## src/rtl/i2c_poll_sched_pkg.sv

```systemverilog
// i2c_poll_pkg: shared state encoding and error codes for the I2C poll scheduler
package i2c_poll_pkg;
  typedef enum logic [2:0] {IDLE, ISSUE, WAIT, DONE, ERR} poll_state_t;
  localparam logic [1:0] ERR_NONE    = 2'b00;
  localparam logic [1:0] ERR_NACK    = 2'b01;
  localparam logic [1:0] ERR_TIMEOUT = 2'b10;
endpackage

```

## src/rtl/i2c_poll_sched_tick_timeout.sv

```systemverilog
// tick_timeout: counts enabled tick pulses and flags the tick that reaches LIMIT
module tick_timeout #(
  parameter int LIMIT = 10
) (
  input  logic clk,
  input  logic rst_n,
  input  logic clr_i,
  input  logic en_i,
  input  logic tick_i,
  output logic expired_o
);
  localparam int W = $clog2(LIMIT + 1);
  localparam logic [W-1:0] LAST = W'(LIMIT - 1);
  localparam logic [W-1:0] TOP  = W'(LIMIT);
  logic [W-1:0] cnt_q;
  // saturates at LIMIT so a stuck enable can never wrap back to a live count
  always_ff @(posedge clk or negedge rst_n)
    if (!rst_n) cnt_q <= '0;
    else if (clr_i) cnt_q <= '0;
    else if (en_i && tick_i && cnt_q != TOP) cnt_q <= cnt_q + W'(1);
  assign expired_o = en_i && tick_i && cnt_q == LAST;
endmodule

```

## src/rtl/i2c_poll_sched.sv

```systemverilog
// i2c_poll_sched: on each poll tick reads NUM_REGS bytes over I2C and publishes them atomically
module i2c_poll_sched
  import i2c_poll_pkg::*;
#(
  parameter logic [6:0] DEV_ADDR   = 7'h68,
  parameter logic [7:0] BASE_REG   = 8'h00,
  parameter int         NUM_REGS   = 3,
  parameter int         TIMEOUT_MS = 10
) (
  input  logic                  clk,
  input  logic                  rst_n,
  input  logic                  tick_poll,
  input  logic                  tick_ms,
  output logic                  cmd_valid,
  input  logic                  cmd_ready,
  output logic [6:0]            cmd_dev_addr,
  output logic [7:0]            cmd_reg_addr,
  input  logic                  rsp_valid,
  input  logic [7:0]            rsp_data,
  input  logic                  rsp_err,
  output logic [8*NUM_REGS-1:0] sample,
  output logic                  data_valid,
  output logic                  err_pulse,
  output logic [1:0]            err_code,
  output logic                  busy,
  output logic [7:0]            overrun_cnt
);
  localparam int IW = $clog2(NUM_REGS + 1);
  localparam logic [IW-1:0] LAST = IW'(NUM_REGS - 1);
  poll_state_t state_q, state_d;
  logic [IW-1:0] idx_q, idx_d;
  logic [NUM_REGS-1:0][7:0] shadow_q, shadow_d;
  logic [8*NUM_REGS-1:0] sample_q;
  logic [6:0] dev_q;
  logic [7:0] reg_q, ovr_q;
  logic [1:0] ec_q;
  logic dv_q, ep_q, to_fire;
  tick_timeout #(.LIMIT(TIMEOUT_MS)) u_timeout (
    .clk,
    .rst_n,
    .clr_i    (state_q == ISSUE && cmd_ready),
    .en_i     (state_q == WAIT),
    .tick_i   (tick_ms),
    .expired_o(to_fire)
  );
  always_comb begin
    state_d  = state_q;
    idx_d    = idx_q;
    shadow_d = shadow_q;
    case (state_q)
      IDLE:  if (tick_poll) begin
        state_d = ISSUE;
        idx_d   = '0;
      end
      ISSUE: if (cmd_ready) state_d = WAIT;
      WAIT:  if (rsp_valid && rsp_err) state_d = ERR;
      else if (rsp_valid) begin
        for (int i = 0; i < NUM_REGS; i++)
          if (idx_q == IW'(i)) shadow_d[i] = rsp_data;
        state_d = idx_q == LAST ? DONE : ISSUE;
        idx_d   = idx_q == LAST ? idx_q : idx_q + IW'(1);
      end else if (to_fire) state_d = ERR;
      default: state_d = IDLE;
    endcase
  end
  always_ff @(posedge clk or negedge rst_n)
    if (!rst_n) begin
      state_q  <= IDLE;
      idx_q    <= '0;
      shadow_q <= '0;
      sample_q <= '0;
      dev_q    <= '0;
      reg_q    <= '0;
      ovr_q    <= '0;
      ec_q     <= ERR_NONE;
      dv_q     <= 1'b0;
      ep_q     <= 1'b0;
    end else begin
      state_q  <= state_d;
      idx_q    <= idx_d;
      shadow_q <= shadow_d;
      dv_q     <= state_d == DONE;
      ep_q     <= state_d == ERR;
      if (state_d == DONE) begin
        sample_q <= shadow_d;
        ec_q     <= ERR_NONE;
      end
      // ERR is only reachable from WAIT, where a strobe means NACK and its absence means timeout
      if (state_d == ERR) ec_q <= rsp_valid ? ERR_NACK : ERR_TIMEOUT;
      if (state_d == ISSUE) begin
        dev_q <= DEV_ADDR;
        reg_q <= BASE_REG + 8'(idx_d);
      end
      if (tick_poll && state_q != IDLE && ovr_q != 8'hFF) ovr_q <= ovr_q + 8'd1;
    end
  assign cmd_valid    = state_q == ISSUE;
  assign busy         = state_q != IDLE;
  assign cmd_dev_addr = dev_q;
  assign cmd_reg_addr = reg_q;
  assign sample       = sample_q;
  assign data_valid   = dv_q;
  assign err_pulse    = ep_q;
  assign err_code     = ec_q;
  assign overrun_cnt  = ovr_q;
endmodule

```

## config.mk

```make
export PLATFORM = ihp-sg13g2
export DESIGN_NAME = i2c_poll_sched
export DESIGN_NICKNAME = d
export VERILOG_FILES = /design/src/rtl/i2c_poll_sched_pkg.sv /design/src/rtl/i2c_poll_sched_tick_timeout.sv /design/src/rtl/i2c_poll_sched.sv
export SDC_FILE = /design/constraint.sdc
export NUM_CORES = 1
export LEC_CHECK = 0
export BUFFER_PORTS_ARGS = -buffer_cell sg13g2_buf_4
export CAP_MARGIN = 5
export CORE_MARGIN = 22
export CORE_UTILIZATION = 35
export DETAILED_ROUTE_END_ITERATION = 8
export GPL_ROUTABILITY_DRIVEN = 0
export PLACE_DENSITY = 0.62
export SYNTH_ARGS = -nofsm -noshare
export SYNTH_HDL_FRONTEND = slang
export SYNTH_SLANG_ARGS = --single-unit
```

## constraint.sdc

```tcl
create_clock -name clk -period 3.5 [get_ports clk]
set_input_delay 0.35 -clock clk [delete_from_list [all_inputs] [get_ports clk]]
set_output_delay 0.35 -clock clk [all_outputs]
set_load 0.005 [all_outputs]
```

==> impl_metrics.json, run 1 <==
{
  "relSlewSlack_pct": 78.6,
  "grt_max_degree": 17,
  "drv_fanout": 1,
  "syn_inst": 211,
  "cts_setup_buffers": 0,
  "cellLeakagePower_nw": 531,
  "layout_commonest_cell": "dfrbpq_1",
  "layout_common_cells": "dfrbpq_1 (63), buf_4 (58), mux2_1 (40)",
  "firstDrtPassIters": 4,
  "drive_gt1_share_pct": 28.2,
  "grt_pass1_wl_um": 12300,
  "numPortBuffers": 57,
  "hold-path-cell-count": 3,
  "cpPeakStageDelay_ns": 0.28,
  "die_y_um": 162,
  "finalSetupTns_ns": 0,
  "slew_viol_final": 0,
  "setup_viol": 0,
  "drc": 0,
  "grt.overflow.total": 0,
  "start_kind": "register",
  "row_count": 31,
  "viasPerCell": 5.68,
  "internal_power_w": 0.00172,
  "crit_buf_inv": 2,
  "dp_slack_ns": 1.90,
  "hold_viol": 0,
  "avgSynthCellArea_um2": 23.2,
  "vias": 1652,
  "drtAntennaViolNets": 0,
  "final_cell_area_mm2": 0.00610,
  "comb_power_share_pct": 14.2,
  "max_freq_ghz": 0.643,
  "worstPathRequired_ns": 3.72,
  "numCtsBuffers": 17,
  "dpl.hpwl_um": 6510,
  "rsz0062_at_grt": "false",
  "dpl_cell_area_mm2": 0.00571,
  "die_x_um": 162,
  "clock_skew_ns": 0.00363,
  "n_fill_cell": 787,
  "worstMarginPinSlew_ns": 0.538,
  "p_sw_w": 0.000389,
  "synth-compound-area-share_pct": 3.67,
  "wl_um": 8190,
  "critPathSlowestCell": "nor4_2",
  "synth_warnings": 1,
  "crit_chain": "nor2_2 -> nand2_2 -> nor4_2 -> buf_1 -> buf_1 -> mux2_1",
  "cts_tree": "built",
  "start_util_pct": 35.4,
  "yosys.area_share.simple_pct": 10.5,
  "reg2reg_depth": 6,
  "synthXorXnorAreaFrac_pct": 2.37,
  "worstSetupPathType": "register to register",
  "core_mm2": 0.0138,
  "cp_max_fo": 8,
  "worstHoldStart": "tick_ms",
  "yosysUniqueCellTypes": 27,
  "hold_class": "input pin to register",
  "p_total_w": 0.00211,
  "cts_buffer_depth": 2,
  "antennaDiodeCount": 0,
  "endpoint_kind": "register",
  "synth_comb_area_leader": "multiplexers",
  "grt_use_total_pct": 4.43,
  "root_buffer": "buf_4",
  "pwr-share-clk_pct": 25.2,
  "failed_checks": "max-fanout violations",
  "htree_levels": 4,
  "swShare_pct": 18.4,
  "ys_ff_latch": 63,
  "maxCapViolCount": 0,
  "fin_ws_ns": 1.94,
  "synthMuxAreaShare_pct": 16.1,
  "fin_crit_ns": 1.56,
  "final_nets": 307,
  "p_per_area_mw_per_mm2": 346,
  "cts_sinks": 63,
  "synth.cell_area_mm2": 0.00489,
  "path_clk_slew_ns": 0.03,
  "yosysSeqAreaShare_pct": 63.1,
  "crit_cells": 6,
  "wl_per_cell_um": 28.1,
  "grt_pass1_vias": 1786,
  "cts-hold-fix-buffers": 0,
  "die-area_mm2": 0.0263,
  "status": "finished with violations",
  "ir_worst_vdd_mv": 4.71,
  "path_common_cell": "buf_1",
  "critPathArrivalTime_ns": 1.77,
  "antenna_found_initial": 0,
  "cts_resized": 0,
  "rr_startpoint": "err_pulse",
  "drtIter0Drc": 42,
  "seqPwrFrac_pct": 60.5,
  "ios": 68,
  "fin_crit_sh_pct": 44.5,
  "taps": 0,
  "critPathTopFamily": "simple AND/OR/NAND/NOR gates",
  "insertion_delay_ns": 0.33,
  "synthToLayoutAreaGrowth_pct": 24.8,
  "startpoint": "err_pulse"
}
==> routing by layer <==
layer	share of wire, %	track usage (%)	vias up	wire [µm]
Metal1	-	-	918	-
Metal2	48	9.83	728	3920
Metal3	52	8.08	6	4250
Metal4	0.15	0	0	12
Metal5	0	0	-	0
==> cells by family after synthesis <==
group | count (synthesis)
muxes | 43
and+or+nand+nor | 54
AOI/OAI and AO/OA | 19
xor gates and xnor gates | 8
other | 1
DFF | 63
buffers and inverters | 23
==> tightest hold or removal path: stages <==
cell and delay, ns:
buf_4 0.06, nand3_1 0.04, a21oi_1 0.05
==> per-stage QoR <==
stage	utilization, %	hold WS, ns	std cells
floorplan	-	0.275	220
global placement	41.2	0.288	273
detailed placement	41.2	0.292	273
CTS	44.1	0.195	291
global route	44.1	0.183	291
finish	44.1	0.202	291
==> registers in the layout, indices dropped and copies added, names as in the netlist <==
name,cells
cmd_dev_addr,1
cmd_reg_addr,2
data_valid,1
err_code,2
err_pulse,1
idx_q,2
overrun_cnt,8
sample,24
shadow_q,16
state_q,2
u_timeout.cnt_q,4
==> final cells by class <==
| type | instances | area (µm²) | share of cell area, % |
|---|---|---|---|
| clock inverters | 1 | 5.44 | 0.0892 |
| multi-input cells | 124 | 1590 | 26.1 |
| flip-flops and latches | 63 | 3090 | 50.6 |
| repair buffers | 69 | 914 | 15.0 |
| tie cells | 10 | 72.6 | 1.19 |
| inverters | 7 | 38.1 | 0.624 |
| clock buffers | 17 | 392 | 6.42 |
==> synth_stat cells (all sizes together) <==
library cell,count,area (µm²)
a21oi,8,72.6
a221oi,1,14.5
a22oi,1,10.8
and2,3,27.2
and3,4,50.8
buf,16,165
dfrbpq,63,3090
inv,7,38.1
mux2,43,786
nand2,9,68.9
nand2b,7,63.5
nand3,10,90.7
nand3b,1,12.7
nand4,2,21.8
nor2,9,68.9
nor2b,4,36.3
nor3,2,18.1
nor4,2,43.5
o21ai,9,81.6
or2,1,10.9
tielo,1,7.26
xnor2,5,72.6
xor2,3,43.5
==> worst paths after layout <==
path / endpoint / slack [ns]
setup / recovery: sample[14] / 1.94
hold reg to reg: overrun_cnt[2] / 0.30
hold / removal: u_timeout.cnt_q[0] / 0.20
max in group asynchronous: sample[21] / 2.56
min in group asynchronous: overrun_cnt[0] / 0.21
setup reg to reg: sample[14] / 1.94
==> power groups by stage <==
stage	logic (W)	clock network [W]	registers, W
after global placement	0.000306	0	0.00129
after CTS	0.000309	0.000545	0.00128
after floorplan	0.000174	0	0.00127
final	0.000301	0.000533	0.00128
after detailed placement	0.000308	0	0.00129
after global routing	0.000333	0.000571	0.00130
No activity file was read; power rests on OpenSTA's default activity.
==> run 2: changes to the inputs <==
- ABC_AREA: unset -> 1
- clock period: 3.5 -> 1.5 ns (I/O delays scaled with it)
==> impl_metrics.json, run 2 <==
{
  "endpoint_kind": "register",
  "maxCapViolCount": 0,
  "worstPathRequired_ns": 1.71,
  "worstMarginPinSlew_ns": 0.223,
  "p_total_w": 0.00574,
  "vias": 2262,
  "hold-path-cell-count": 3,
  "synth_top_area_cell": "dfrbpq_1",
  "ir_worst_vdd_mv": 13.6,
  "layout_commonest_cell": "nand2_1",
  "crit_chain": "inv_1 -> nor3_2 -> nand4_1 -> buf_1 -> inv_4 -> nand2_1 -> nand3_1 -> nand2_1",
  "fin_util_pct": 45.1,
  "cp_max_fo": 8,
  "root_buffer": "buf_4",
  "hold_viol": 0,
  "critPathTopFamily": "simple AND/OR/NAND/NOR gates",
  "htree_levels": 4,
  "taps": 0,
  "grt_pass1_wl_um": 15600,
  "wl_per_cell_um": 23.0,
  "hold_path_end": "sample[22]",
  "synth_most_common_cell": "nand2_1",
  "antennaDiodeCount": 0,
  "ios": 68,
  "start_kind": "register",
  "numPortBuffers": 57,
  "die_y_um": 166,
  "drv_fanout": 1,
  "hold_class": "input pin to register",
  "wl_um": 9710,
  "cts-hold-fix-buffers": 7,
  "fin_crit_ns": 1.22,
  "swShare_pct": 20.4,
  "synth_area_leaders": "dfrbpq_1 (59%), nand2_1 (11%), nand3_1 (5.2%), inv_1 (3.6%), nand2b_1 (3.3%)",
  "drtIter0Drc": 96,
  "rr_startpoint": "state_q[1]",
  "die_x_um": 166,
  "critPathSlowestCell": "dfrbpq_1",
  "ys_top_cells_by_count": "nand2_1 (81), dfrbpq_1 (63), inv_1 (35)",
  "r2r_end": "sample[9]",
  "slew_viol_final": 0,
  "cts_tree": "built",
  "cts_setup_buffers": 0,
  "crit_buf_inv": 3,
  "avgSynthCellArea_um2": 16.0,
  "start_util_pct": 35.4,
  "dp_slack_ns": 0.278,
  "cts_buffer_depth": 2,
  "relSlewSlack_pct": 91.1,
  "layout_common_cells": "nand2_1 (81), dfrbpq_1 (63), buf_4 (58)",
  "yosysSeqAreaShare_pct": 59.0,
  "syn_inst": 327,
  "synth_warnings": 1,
  "reg2reg_depth": 8,
  "die-area_mm2": 0.0276,
  "worstHoldStart": "rsp_data[6]",
  "grt_use_total_pct": 5.02,
  "fin_crit_sh_pct": 81.6,
  "synth.cell_area_mm2": 0.00523,
  "row_count": 32,
  "final_nets": 439,
  "p_per_area_mw_per_mm2": 862,
  "dpl.hpwl_um": 7840,
  "rsz0062_at_grt": "false",
  "grt_pass1_vias": 2459,
  "internal_power_w": 0.00457,
  "path_common_cell": "nand2_1",
  "fin_ws_ns": 0.276,
  "largest_reg_flops": 24,
  "synthToLayoutAreaGrowth_pct": 27.4,
  "viasPerCell": 5.35,
  "critPathArrivalTime_ns": 1.43,
  "cts_resized": 0,
  "fin_hold_ws_ns": 0.0140,
  "cts_sinks": 63,
  "max_freq_ghz": 0.817,
  "status": "finished with violations",
  "cpPeakStageDelay_ns": 0.22,
  "numCtsBuffers": 17,
  "cellLeakagePower_nw": 549,
  "grt.overflow.total": 0,
  "drc": 0,
  "antenna_found_initial": 0,
  "setup_viol": 0,
  "firstDrtPassIters": 4,
  "ff2ff_setup_slack_ns": 0.28,
  "seqPwrFrac_pct": 57.1,
  "failed_checks": "max-fanout violations",
  "grt_max_degree": 17,
  "synth_top_area_share_pct": 59.0,
  "p_sw_w": 0.00117,
  "pwr-share-clk_pct": 21.7,
  "ys_ff_latch": 63,
  "synth_flop_cell": "dfrbpq_1",
  "comb_power_share_pct": 21.2,
  "drive_gt1_share_pct": 19.6,
  "path_clk_slew_ns": 0.03,
  "worstSetupPathType": "register to register",
  "yosysUniqueCellTypes": 24,
  "drtAntennaViolNets": 0,
  "core_mm2": 0.0147,
  "finalSetupTns_ns": 0,
  "clock_skew_ns": 0.00289,
  "insertion_delay_ns": 0.33,
  "crit_cells": 8
}
run 2: cell types whose count changed in the layout (fill, tap and decap cells not counted), moves of 4 or more:
cell           before  now
nor2_1              8   13
nand3_1            10   30
o21ai_1             9   13
nand2_1             8   81
and2_1              3   16
buf_1              12   22
mux2_1             40    0
nor3_1              2    6
inv_1               8   36
dlygate4sd3_1       0    8
nand2b_1            7   19
and3_1              4    0
run 2: logic make-up (layout without fill, tap and decap cells):
kind of cell	Yosys count	after routing	synth area share (%)
and+or+nand+nor	179	179	28.3
DFF	63	63	59.0
buffers and inverters	57	144	7.29
AOI/OAI and AO/OA	23	23	4.17
xor gates and xnor gates	4	4	1.11
other	1	10	0.139
run 2: final cells by class:
| class | instances | area, µm² |
|---|---|---|
| Timing Repair Buffer | 89 | 1140 |
| Multi-Input combinational cell | 206 | 1750 |
| Fill cell | 885 | 8090 |
| Clock inverter | 1 | 5.44 |
| Inverter | 37 | 212 |
| Tie cell | 10 | 72.6 |
| Sequential cell | 63 | 3090 |
| Clock buffer | 17 | 392 |
run 2: power by group through the flow:
stage | sequential, W | combinational (W) | clock, W
2_1_floorplan | 0.00326 | 0.000648 | 0
3_3_place_gp | 0.00330 | 0.00121 | 0
3_5_place_dp | 0.00330 | 0.00123 | 0
4_1_cts | 0.00329 | 0.00125 | 0.00127
5_1_grt | 0.00333 | 0.00138 | 0.00134
6_report | 0.00328 | 0.00122 | 0.00124
run 2: stage by stage:
stage | std cells | cell area, µm²
6_report | 423 | 6660
3_3_place_gp | 397 | 6130
2_1_floorplan | 336 | 5290
3_5_place_dp | 397 | 6130
5_1_grt | 423 | 6660
4_1_cts | 422 | 6640
run 2: worst reg2reg max path: stages, from the launching register on:
cell and delay [ns]:
dfrbpq_1 0.22, inv_1 0.06, nor3_2 0.16, nand4_1 0.20, buf_1 0.21, inv_4 0.08
nand2_1 0.08, nand3_1 0.05, nand2_1 0.05
run 2: worst max-delay path by stage:
stage                     end      startpoint
2_1_floorplan  overrun_cnt[6]  overrun_cnt[0]
3_3_place_gp       sample[14]       rsp_valid
3_5_place_dp       sample[12]       rsp_valid
4_1_cts             sample[9]      state_q[1]
5_1_grt             sample[9]      state_q[1]
6_report            sample[9]      state_q[1]
run 2: routing by layer:
metal	vias up	track usage, %	wire length [µm]
Metal2	990	11.3	4750
Metal1	1251	-	-
Metal5	-	0	5
Metal3	19	9.02	4870
Metal4	2	0	89
==> run 3: changes to the inputs <==
- ABC_AREA: 1 -> 0
- clock period: 1.5 -> 1.22 ns (I/O delays scaled with it)
==> impl_metrics.json, run 3 (same netlist as run 1, synthesis figures left out) <==
{
  "critPathTopFamily": "simple AND/OR/NAND/NOR gates",
  "layout_commonest_cell": "dfrbpq_1",
  "finalSetupTns_ns": 0,
  "die_x_um": 162,
  "p_sw_w": 0.00114,
  "internal_power_w": 0.00498,
  "wl_um": 8430,
  "viasPerCell": 5.57,
  "maxCapViolCount": 0,
  "antenna_found_initial": 0,
  "drtIter0Drc": 44,
  "dpl.hpwl_um": 6510,
  "crit_cells": 6,
  "root_buffer": "buf_4",
  "start_util_pct": 35.4,
  "p_per_area_mw_per_mm2": 954,
  "n_fill_cell": 793,
  "cp_max_fo": 8,
  "critPathSlowestCell": "dfrbpq_1",
  "core_mm2": 0.0138,
  "insertion_delay_ns": 0.33,
  "crit_chain": "nor2_2 -> nand2_2 -> nor4_2 -> buf_8 -> buf_4 -> mux2_2",
  "hold_viol": 0,
  "reg2reg_depth": 6,
  "grt.overflow.total": 0,
  "fin_crit_sh_pct": 92.6,
  "grt_pass1_wl_um": 13200,
  "cts_sinks": 63,
  "endpoint_kind": "register",
  "antennaDiodeCount": 0,
  "clock_skew_ns": 0.00301,
  "numPortBuffers": 57,
  "path_clk_slew_ns": 0.03,
  "drtAntennaViolNets": 0,
  "start_kind": "register",
  "dp_slack_ns": 0.0270,
  "critPathArrivalTime_ns": 1.34,
  "dpl_cell_area_mm2": 0.00581,
  "htree_levels": 4,
  "swShare_pct": 18.6,
  "layout_common_cells": "dfrbpq_1 (63), buf_4 (61), mux2_1 (40)",
  "fin_crit_ns": 1.13,
  "worstPathRequired_ns": 1.43,
  "row_count": 31,
  "taps": 0,
  "grt_use_total_pct": 4.67,
  "wl_metal4_um": 5,
  "cts_tree": "built",
  "ios": 68,
  "drc": 0,
  "cpPeakStageDelay_ns": 0.22,
  "setup_viol": 0,
  "fin_util_pct": 46.4,
  "ir_worst_vdd_mv": 11.5,
  "drv_fanout": 1,
  "hold_class": "input pin to register",
  "wl_per_cell_um": 27.0,
  "fin_ws_ns": 0.0900,
  "grt_pass1_vias": 1971,
  "final_nets": 328,
  "worstSetupPathType": "register to register",
  "metal2Wirelength_um": 4040,
  "seqPwrFrac_pct": 59.7,
  "max_freq_ghz": 0.885,
  "status": "finished with violations",
  "top_layer": "Metal4",
  "comb_power_share_pct": 15.3,
  "routed-wl-metal3_um": 4390,
  "worstMarginPinSlew_ns": 0.237,
  "p_total_w": 0.00612,
  "vias": 1738,
  "rsz0062_at_grt": "false",
  "largest_reg_flops": 24,
  "grt_max_degree": 17,
  "synthToLayoutAreaGrowth_pct": 31.2,
  "die_y_um": 162,
  "cts_setup_buffers": 0,
  "failed_checks": "max-fanout violations",
  "crit_buf_inv": 2,
  "drive_gt1_share_pct": 29.5,
  "firstDrtPassIters": 4,
  "cellLeakagePower_nw": 513,
  "relSlewSlack_pct": 90.6,
  "cts_buffer_depth": 2,
  "hold-path-cell-count": 3,
  "pwr-share-clk_pct": 25.0,
  "die-area_mm2": 0.0263,
  "numCtsBuffers": 17,
  "slew_viol_final": 0,
  "final_cell_area_mm2": 0.00642
}
-- run 3: final timing paths --
kind / from / end / slack, ns
min in group asynchronous: rst_n / state_q[0] / 0.38
hold reg to reg: overrun_cnt[2] / overrun_cnt[2] / 0.29
max in group asynchronous: rst_n / data_valid / 0.44
hold / removal: cmd_ready / u_timeout.cnt_q[1] / 0.09
setup reg to reg: err_pulse / sample[0] / 0.09
setup / recovery: err_pulse / sample[0] / 0.09
-- run 3: metrics by stage --
| stage | hold WS, ns | cells |
|---|---|---|
| finish | 0.0885 | 312 |
| global route | 0.0689 | 312 |
| CTS | 0.000124 | 311 |
| detailed placement | 0.293 | 282 |
| global placement | 0.288 | 282 |
| floorplan | 0.219 | 220 |
-- run 3: cell type report --
type	instances	area, µm²	area share (%)
multi-input combinational	124	1600	24.9
clock buffer	17	392	6.11
timing repair buffer	90	1220	19.1
tie	10	72.6	1.13
sequential	63	3090	48.1
clock inverter	1	5.44	0.0848
inverter	7	38.1	0.594
-- run 3: layer usage --
| layer | vias to the layer above | track usage, % |
|---|---|---|
| Metal2 | 773 | 9.74 |
| Metal4 | 0 | 0 |
| Metal3 | 4 | 8.97 |
| Metal1 | 961 | - |
| Metal5 | - | 0 |
-- run 3: what timing repair did --
action	CTS	global route
setup endpoints to repair	0	11
hold endpoints to repair	26	4
gates resized for setup	0	2
hold buffers	11	1
-- run 3: power groups by stage --
stage / clock network (W) / registers, W / logic [W]
4_1_cts: 0.00157 / 0.00366 / 0.000948
6_report: 0.00153 / 0.00365 / 0.000934
5_1_grt: 0.00166 / 0.00370 / 0.00103
3_3_place_gp: 0 / 0.00368 / 0.000916
2_1_floorplan: 0 / 0.00364 / 0.000498
3_5_place_dp: 0 / 0.00368 / 0.000919
-- run 3: worst register-to-register path, stage by stage, from the launching register on --
cell and delay [ns]:
dfrbpq_1 0.22, nor2_2 0.10, nand2_2 0.09, nor4_2 0.16, buf_8 0.12, buf_4 0.12, mux2_2 0.19
